===== src/rtl/comb_bist.sv =====
// Exhaustive self-tester for a small combinational block: it steps stim through
// every input vector, checks resp against a truth table and reports the results.
module comb_bist #(
  parameter int unsigned N_INPUTS = 3,
  parameter logic [(2**N_INPUTS)-1:0] EXPECTED = 8'h12,
  parameter int unsigned SETTLE_CYCLES = 2
) (
  input  logic                clk,
  input  logic                reset,
  input  logic                start,
  output logic [N_INPUTS-1:0] stim,
  input  logic                resp,
  output logic                busy,
  output logic                done,
  output logic                pass,
  output logic                error,
  output logic [N_INPUTS:0]   error_count,
  output logic [N_INPUTS:0]   total_tests,
  output logic [N_INPUTS-1:0] first_fail_vec,
  output logic                first_fail_valid
);

  localparam int unsigned SW = (SETTLE_CYCLES > 1) ? $clog2(SETTLE_CYCLES) : 1;
  localparam int unsigned CW = N_INPUTS + 1;

  typedef enum logic [1:0] {
    ST_IDLE  = 2'd0,
    ST_APPLY = 2'd1,
    ST_CHECK = 2'd2,
    ST_DONE  = 2'd3
  } state_t;

  state_t              state_q, state_d;
  logic [N_INPUTS-1:0] stim_q, stim_d;
  logic [SW-1:0]       settle_q, settle_d;
  logic                busy_q, busy_d;
  logic                done_q, done_d;
  logic                pass_q, pass_d;
  logic                error_q, error_d;
  logic [CW-1:0]       err_cnt_q, err_cnt_d;
  logic [CW-1:0]       total_q, total_d;
  logic [N_INPUTS-1:0] ffv_q, ffv_d;
  logic                ffvalid_q, ffvalid_d;

  // State and result registers; synchronous reset clears everything.
  always_ff @(posedge clk) begin
    if (reset) begin
      state_q   <= ST_IDLE;
      stim_q    <= '0;
      settle_q  <= '0;
      busy_q    <= 1'b0;
      done_q    <= 1'b0;
      pass_q    <= 1'b0;
      error_q   <= 1'b0;
      err_cnt_q <= '0;
      total_q   <= '0;
      ffv_q     <= '0;
      ffvalid_q <= 1'b0;
    end else begin
      state_q   <= state_d;
      stim_q    <= stim_d;
      settle_q  <= settle_d;
      busy_q    <= busy_d;
      done_q    <= done_d;
      pass_q    <= pass_d;
      error_q   <= error_d;
      err_cnt_q <= err_cnt_d;
      total_q   <= total_d;
      ffv_q     <= ffv_d;
      ffvalid_q <= ffvalid_d;
    end
  end

  // Next-state and result update.
  always_comb begin
    state_d   = state_q;
    stim_d    = stim_q;
    settle_d  = settle_q;
    busy_d    = busy_q;
    done_d    = done_q;
    pass_d    = pass_q;
    error_d   = 1'b0;
    err_cnt_d = err_cnt_q;
    total_d   = total_q;
    ffv_d     = ffv_q;
    ffvalid_d = ffvalid_q;

    case (state_q)
      ST_IDLE, ST_DONE: begin
        if (start) begin
          state_d   = ST_APPLY;
          stim_d    = '0;
          settle_d  = '0;
          busy_d    = 1'b1;
          done_d    = 1'b0;
          pass_d    = 1'b0;
          err_cnt_d = '0;
          total_d   = '0;
          ffv_d     = '0;
          ffvalid_d = 1'b0;
        end
      end
      ST_APPLY: begin
        settle_d = settle_q + SW'(1);
        if (settle_q == SW'(SETTLE_CYCLES - 1)) begin
          state_d = ST_CHECK;
        end
      end
      ST_CHECK: begin
        total_d = total_q + CW'(1);
        if (resp != EXPECTED[stim_q]) begin
          err_cnt_d = err_cnt_q + CW'(1);
          error_d   = 1'b1;
          if (!ffvalid_q) begin
            ffv_d     = stim_q;
            ffvalid_d = 1'b1;
          end
        end
        if (&stim_q) begin
          state_d = ST_DONE;
          busy_d  = 1'b0;
          done_d  = 1'b1;
          pass_d  = (err_cnt_d == '0);
        end else begin
          state_d  = ST_APPLY;
          stim_d   = stim_q + N_INPUTS'(1);
          settle_d = '0;
        end
      end
      default: state_d = ST_IDLE;
    endcase
  end

  assign stim             = stim_q;
  assign busy             = busy_q;
  assign done             = done_q;
  assign pass             = pass_q;
  assign error            = error_q;
  assign error_count      = err_cnt_q;
  assign total_tests      = total_q;
  assign first_fail_vec   = ffv_q;
  assign first_fail_valid = ffvalid_q;

endmodule


===== config.mk =====
export PLATFORM = ihp-sg13g2
export DESIGN_NAME = comb_bist
export DESIGN_NICKNAME = d
export VERILOG_FILES = /design/src/rtl/comb_bist.sv
export SDC_FILE = /design/constraint.sdc
export NUM_CORES = 1
export LEC_CHECK = 0
export ABC_AREA = 1
export BUFFER_PORTS_ARGS = -buffer_cell sg13g2_buf_2
export CAP_MARGIN = 40
export CORE_MARGIN = 20
export CORE_UTILIZATION = 49
export DETAILED_ROUTE_END_ITERATION = 6
export GPL_ROUTABILITY_DRIVEN = 0
export GPL_TIMING_DRIVEN = 0
export PLACE_DENSITY = 0.81
export SLEW_MARGIN = 40
export SYNTH_ARGS = -nofsm -noshare
export SYNTH_HDL_FRONTEND = slang
export SYNTH_SLANG_ARGS = --single-unit

===== constraint.sdc =====
create_clock -name clk -period 1.1 [get_ports clk]
set_input_delay 0.055 -clock clk [delete_from_list [all_inputs] [get_ports clk]]
set_output_delay 0.055 -clock clk [all_outputs]
set_load 0.05 [all_outputs]

Word-level counts from Yosys, hierarchy flattened
Memory sizes are Yosys's and may differ from the RTL's. A register that Yosys moved wholly into a read port is not among the register bits.
Cells that the tools add are included.

word-level totals
  register bits after elaboration = 22
  memory bits (read-only) = 8
  input bits = 4
  output and inout port bits = 19
  word-level logic and storage cells = 72
  memories kept = 1

operators by class
  $add $sub $neg = 4
  order comparisons = 1
  eq/ne operators = 10
  muxes and demuxes = 31
  bitwise gates (word level) = 1
  reduce and logical (&&, ||, !) cells = 13

memory list
  name              depth  width  rd ports  clocked after Yosys merged registers in  write ports  line  text
  (name not given)  8      1      1         1                                        0            111   if (resp != EXPECTED[stim_q]) begin

operators by type and width
  kind                   count
  $mux W3                6
  $pmux W4 S2            2
  $mux W4                3
  $ne A2 B2 Y1 const B   6
  $pmux W3 S2            2
  $reduce_and A3 Y1      4
  $mux W1                9
  $add A4 B1 Y4 const B  2
  $pmux W1 S2            4
  $mux W2                3
  $pmux W2 S3            1
  $reduce_and A2 Y1      3
  $eq A2 B2 Y1 const B   2
  $logic_not A4 Y1       1
  $lt A3 B4 Y1 const B   1
  $reduce_and A4 Y1      1
  $reduce_or A2 Y1       2
  $add A3 B1 Y3 const B  1
  $pmux W1 S3            1
  $eq A2 B1 Y1 const B   1
  $logic_not A2 Y1       1
  $reduce_bool A2 Y1     1
  $add A1 B1 Y1 const B  1
  $ne A1 B1 Y1           1
  $not A1 Y1             1

Longest topological paths before layout
Gate-level depths: netlist of run 1.

  depth after elaboration = 8
  gate-level depth with buffers = 10
  mapped depth without buffers = 10

Worst setup path before layout of run 1
Ideal clock, no wire load.

  kind = flip-flop to flip-flop
  from = register stim_q[1], in the netlist stim[1]
  to = register pass_q, in the netlist pass
  library setup time = 126 ps
  arrival = 900 ps
  required time = 974 ps
  slack = 74 ps
  cell stages (with the launch flop) = 9
  buffers on the path = 0
  period minus slack after synthesis = 1026 ps
  cells stage by stage = dfrbpq_1 > nand3_1 > nor2_2 > inv_1 > nor2_1 > nand2_1 > nor2_1 > nand2_1 > a21oi_1

on the way
  cells in the longest elaborated chain, start to end = 3

ends and longest elaborated chain
  element                             line  text
  from (decl)                         34    logic [N_INPUTS-1:0] stim_q, stim_d;
  from (signal assigned)              61    stim_q <= stim_d;
  $reduce_and A3 Y1                   119   if (&stim_q) begin
  $ne A2 B2 Y1 (no source line)       --
  $reduce_and A3 Y1 (no source line)  --
  to (signal assigned)                65    pass_q <= pass_d;
  to (decl)                           38    logic pass_q, pass_d;

Every way passes these cells.
A chain may end at the register's enable or synchronous reset.

==> run metrics, run 1 <==
minimum clock period=1.16 ns; Mean Syn Cell Area=about 15 um2; leakage power=84.2 nW; global-route wire length before repair=6.76 mm; Total GRT Usage=slightly below 6%; Seq cells post-synth=23; multi-input combinational cell area=858 um2; Comb power frac=about a fifth; post-synthesis to final-layout area growth=39.8%; FF-to-FF path depth=10; crit path max fanout=8; VDD IR max=0.00608 V; switching fraction of total power=22.4%; number of I/O pins=23; Core Area=just under 0.004 mm2; Critical Path Sink Type=flop; unrepaired setup endpoints after global routing=true; initial DRC count=62; Die ar.=0.0109 mm2; Site Rows=16; CP Launch Type=flop; Layout Nets=around 220; Final Hold Violating Endpoints=0; CTS tree=done; register-to-register setup slack=-0.06 ns; Setup Slack @ Placement=-0.403 ns; Int Power=between 0.001 and 0.0015 W; placed cell areas=between 0.002 and 0.0025 mm2; library cells used by synthesis=22; failing checks=setup timing; Rel. slew slack=92.3%; vias in the first global route=1072; cell count after synthesis=132; Clk pin slew, worst setup/hold paths=0.07 ns; ys flop type=dfrbpq_1; n_diodes=0; Power Dens Cells=651 mW/mm2; most frequent cell after synthesis=dfrbpq_1; Die Span Y=about 100 um; Starting Density=52.4%; share of cells above drive strength 1=29.7%; outcome=finished with violations; grt ovf=0; final WL=4.65 mm; Final ANT Viol Nets=0; post-synth top area share=55.3%; Register Area=0.00113 mm2; Hold Crit Start=start; Vias=~1200; # clock sinks=23; Port Buffers=21; chip width=between 100 and 150 um; max-cap viol count=0; worst setup path category=flop to flop; WP data arrival=1.25 ns; WHS Path Cells=3; skew final=between 0.009 and 0.01 ns; Fillers=172; Syn. warnings=1; post-DR wirelength/cell=21.9 um; most instantiated cells after synthesis=dfrbpq_1 (23), nor2_1 (22), inv_1 (15); largest net degree at the start of global routing=9; pins over their slew limit=0; total power=approximately 0.0019 W; routed vias/inst=5.50; most area-consuming cells after synthesis=dfrbpq_1 (55%), nor2_1 (7.8%), o21ai_1 (6.2%); worst-case clock buffer depth=2; Tcrit/Tclk final=105%; max frequency=roughly 860 MHz; final setup vio count=10; initial antenna violation count=0; Slew @ Worst Pin=0.194 ns; Flop pwr share=65.3%; Hold/Removal Path Class=input pin to flop; hpwl dp=2.92 mm; DRT Pass-1 Iters=4; tap cells=0; max-fanout violation count=0; worst flop-to-flop path startpoint=state_q[1]$_SDFFE_PP0P_; post-synthesis sequential area ratio=between 50% and 60%; Num CTS Buffers=5; Synth Cell Area=0.00204 mm2; worst skew pair latency=0.20 ns; CP required=1.19 ns; H-tree Lvls=2; Clk pwr share=14.5%; Clock Root Buffer=buf_2; Hold EP=settle_q$_SDFFE_PP0P_; final instance area=between 0.002 and 0.003 mm2; Synth area leader=dfrbpq_1; switching power=0.000416 W; hold slack=0.105 ns; final setup margin=-0.0582 ns; DRC=0
[cell usage in the layout, fill, tap and decap left out, drive strengths merged]
| master | count |
|---|---|
| a21oi | 10 |
| a221oi | 1 |
| a22oi | 3 |
| and2 | 2 |
| buf | 59 |
| dfrbpq | 23 |
| dlygate4sd3 | 1 |
| inv | 18 |
| nand2 | 12 |
| nand2b | 2 |
| nand3 | 6 |
| nand4 | 1 |
| nor2 | 24 |
| nor2b | 6 |
| nor3 | 4 |
| o21ai | 14 |
| tiehi | 23 |
| xnor2 | 3 |
[how the worst max path moves through the flow]
stage,startpoint,slack [ns],end,depth (start not counted)
finish,state_q[1]$_SDFFE_PP0P_,-0.06,flop,10
global route,state_q[1]$_SDFFE_PP0P_,-0.13,first_fail_vec[1]$_SDFFE_PP0P_,10
CTS,state_q[1]$_SDFFE_PP0P_,-0.02,flop,9
detailed placement,state_q[1]$_SDFFE_PP0P_,-0.40,total_tests[1]$_SDFFE_PP0P_,8
global placement,state_q[1]$_SDFFE_PP0P_,-0.10,total_tests[1]$_SDFFE_PP0P_,6
floorplan,stim[1]$_SDFFE_PP0P_,0.07,pass$_SDFFE_PP0P_,8
[per-layer routing]
metal   GRT usage, %  wire, um  share of wire, %  vias to the layer above
Metal1             -         -                 -                      585
Metal2          16.8      2560                55                      539
Metal3          7.74      1820                39                       43
Metal4             0       271               5.8                        0
Metal5             0         0                 0                        -
[stage by stage]
stage,utilization [%],setup TNS (ns),std cells
after floorplan,-,0,154
after global placement,61.4,-0.884,175
after detailed placement,62.3,-5.50,180
after CTS,69.8,-0.0169,205
after global routing,73.2,-1.12,212
final,73.2,-0.361,212
[worst max-delay path, cell delays in order, from the launching register on]
cell and delay [ns]:
dfrbpq_2 0.21, inv_2 0.03, nor2_2 0.08, buf_8 0.10
inv_4 0.03, buf_16 0.07, nor2_2 0.10, nor2_2 0.09
o21ai_1 0.14, xnor2_1 0.12, nor2_1 0.05
[cell type report]
type,count,share of cell area (%)
timing repair buffer,52,18.0
multi-input combinational,88,30.1
sequential,23,39.7
clock buffer,5,1.59
inverter,17,3.57
tie,23,5.86
buffer,3,1.02
clock inverter,1,0.191
[repair_timing]
item                       4_1_cts  5_1_grt
gates resized for setup         20       16
pin swaps                        8       11
setup buffers                   18        8
hold endpoints to repair         2        0
gates cloned                     0        0
setup endpoints to repair       21       15
hold buffers                     1        0
[power by group through the flow]
| stage | registers [W] | logic (W) | clock network (W) |
|---|---|---|---|
| after CTS | 0.00121 | 0.000321 | 0.000274 |
| after floorplan | 0.00128 | 0.000129 | 0 |
| after global routing | 0.00121 | 0.000402 | 0.000305 |
| after detailed placement | 0.00123 | 0.000256 | 0 |
| after global placement | 0.00123 | 0.000243 | 0 |
| final | 0.00121 | 0.000374 | 0.000269 |
[cell families after synthesis]
logic type	synth area share [%]
compound gates	13.3
xor+xnor	2.14
buf+inv	6.32
flops	55.3
other cells	0.356
simple gates	22.6
[state kept, by name, summed over array words and instances (netlist names), named ones only]
register and flops:
error 1, done 1, first_fail_valid 1, state_q 2, first_fail_vec 3, pass 1
total_tests 4, error_count 4, settle_q 1, stim 3, busy 1
Note: power is estimated with default switching activity, not from simulation.
==> inputs of run 2 (changes only) <==
- CORE_AREA: default -> 35 35 98 101
- CORE_MARGIN: 20 -> default
- CORE_UTILIZATION: 49 -> default
- DIE_AREA: default -> 0 0 133 136
- PLACE_DENSITY: 0.81 -> 0.82
- clock period: 1.1 -> 1.4 ns (I/O delays scaled with it)
==> run 2 against run 1 <==
  * The run now ends clean
  * Highest routed layer unchanged
  * Total power is 27% lower
  * Sequential power fell by 21%
  * Critical path depth fell by 2
  * Non-clock buffer count shrank 24
  * Clock power down 25%
  * Final cell count shrank 11%
  * Flip-flop and latch count stayed put
  * Cell area decreased by 12%
  * Core utilization shrank 7.3 points
  * Clock skew shrank 0.0028 ns
  * Combinational power fell by 44%
  * Wire length down 15%
==> run metrics, run 2 (same netlist as run 1, synthesis figures left out) <==
total power=~0.0014 W; Vias=988; GR Util Metal3=4.73%; CP Launch Type=flop; Num CTS Buffers=5; tap cells=0; Site Rows=16; Die Span Y=136 um; crit path max fanout=8; CP required=1.45 ns; Layout Cells excl Fill=188; Port Buffers=21; Starting Density=53.6%; post-DR wirelength/cell=21.0 um; unrepaired setup endpoints after global routing=false; Final Core Density=about 66%; worst-case clock buffer depth=2; Fillers=206; Layout Nets=193; chip width=133 um; pins over their slew limit=0; most common cell after layout, fill and taps aside=buf_2; GR peak layer=Metal2; n_diodes=0; post-synthesis to final-layout area growth=23.1%; final setup margin=0.120 ns; FF-to-FF path depth=8; multi-input combinational cell area=775 um2; worst setup path category=flop to flop; global-route wire length before repair=5.94 mm; CP max stage cell=dfrbpq_1; Final ANT Viol Nets=0; largest net degree at the start of global routing=9; H-tree Lvls=2; Clock Root Buffer=buf_2; DRT Pass-1 Iters=4; Hold EP=settle_q$_SDFFE_PP0P_; outcome=complete, no violations; WP data arrival=1.33 ns; hold slack=about 0.14 ns; DRC=0; worst skew pair latency=approximately 0.19 ns; WHS Path Cells=3; Critical Path Sink Type=flop; Rel. slew slack=89.6%; Tcrit/Tclk final=approximately 91%; vias in the first global route=952; number of I/O pins=23; Total GRT Usage=2.96%; max-fanout violation count=0; skew final=between 0.007 and 0.008 ns; max frequency=781 MHz; Setup Slack @ Placement=-0.103 ns; hpwl dp=3.27 mm; Final Hold Violating Endpoints=0; share of cells above drive strength 1=18.1%; Slew @ Worst Pin=between 0.2 and 0.3 ns; Power Dens Cells=543 mW/mm2; initial antenna violation count=0; final WL=3.96 mm; leakage power=between 90 and 100 nW; grt ovf=0; routed vias/inst=5.26; # clock sinks=23; minimum clock period=1.28 ns; max-cap viol count=0; Register Area=0.00113 mm2; CTS tree=done; Die ar.=0.0181 mm2; most frequent cells in the layout=buf_2 (27), dfrbpq_1 (23), tiehi (23); initial DRC count=40; routing usage on Metal4=0%; Clk pin slew, worst setup/hold paths=0.07 ns; Hold Crit Start=start; Crit path max-delay family=buffers and inverters; Metal2 GRT Util=roughly 7.4%; register-to-register setup slack=0.12 ns; crit-path max cell delay=0.22 ns; Placed Cells=180; crit-path cells=inv_2 > nor2_2 > buf_4 > o21ai_1 > buf_4 > buf_1 > o21ai_1 > nor3_1; final setup vio count=0; Core Area=between 0.003 and 0.004 mm2; worst flop-to-flop path startpoint=state_q[1]$_SDFFE_PP0P_; Hold/Removal Path Class=input pin to flop; Reg-to-Reg End=total_tests[1]$_SDFFE_PP0P_; VDD IR max=0.00696 V; Buf+Inv Stages, Crit Path=4
run 2: cell type report:
class / count / share of cell area (%)
flip-flops and latches: 23 / 44.9
clock buffers: 5 / 1.81
multi-input cells: 88 / 30.9
inverters: 17 / 3.98
plain buffers: 3 / 1.16
clock inverters: 1 / 0.217
tie cells: 23 / 6.66
repair buffers: 28 / 10.3
run 2: worst register-to-register path, delay by kind of cell, from the launching register on:
kind	cells	stage delay [ns]
AO/OA/AOI/OAI	2	0.29
AND/OR/NAND/NOR	2	0.19
flip-flops	1	0.22
buffers and inverters	4	0.45
run 2: worst max path at each step:
stage,startpoint,to,slack [ns],cells after the start
5_1_grt,state_q[1]$_SDFFE_PP0P_,pass$_SDFFE_PP0P_,0.02,12
3_5_place_dp,state_q[1]$_SDFFE_PP0P_,total_tests[1]$_SDFFE_PP0P_,-0.10,8
2_1_floorplan,stim[1]$_SDFFE_PP0P_,pass$_SDFFE_PP0P_,0.37,8
3_3_place_gp,state_q[1]$_SDFFE_PP0P_,total_tests[1]$_SDFFE_PP0P_,0.19,6
4_1_cts,state_q[1]$_SDFFE_PP0P_,pass$_SDFFE_PP0P_,0.02,12
6_report,state_q[1]$_SDFFE_PP0P_,total_tests[1]$_SDFFE_PP0P_,0.12,8
run 2: stage by stage:
step | cell area (um2) | setup TNS [ns]
after floorplan | 2200 | 0
after global placement | 2390 | 0
after detailed placement | 2420 | -0.316
after CTS | 2480 | 0
after global routing | 2510 | 0
final | 2510 | 0
run 2: repair_timing:
action / CTS / global route
hold buffers: 0 / 1
pin swaps: 1 / 0
setup buffers: 1 / 0
resized for setup: 0 / 3
hold endpoints to repair: 0 / 1
setup endpoints to repair: 8 / 10
run 2: report_power, final:
group / internal (W) / switching, W
Combinational: 0.0000660 / 0.000143
Sequential: 0.000934 / 0.0000160
Clock: 0.0000736 / 0.000129
run 2: layer usage:
layer | up-vias | routed length [um]
Metal4 | 0 | 52
Metal3 | 14 | 1680
Metal5 | - | 0
Metal2 | 439 | 2220
Metal1 | 535 | -
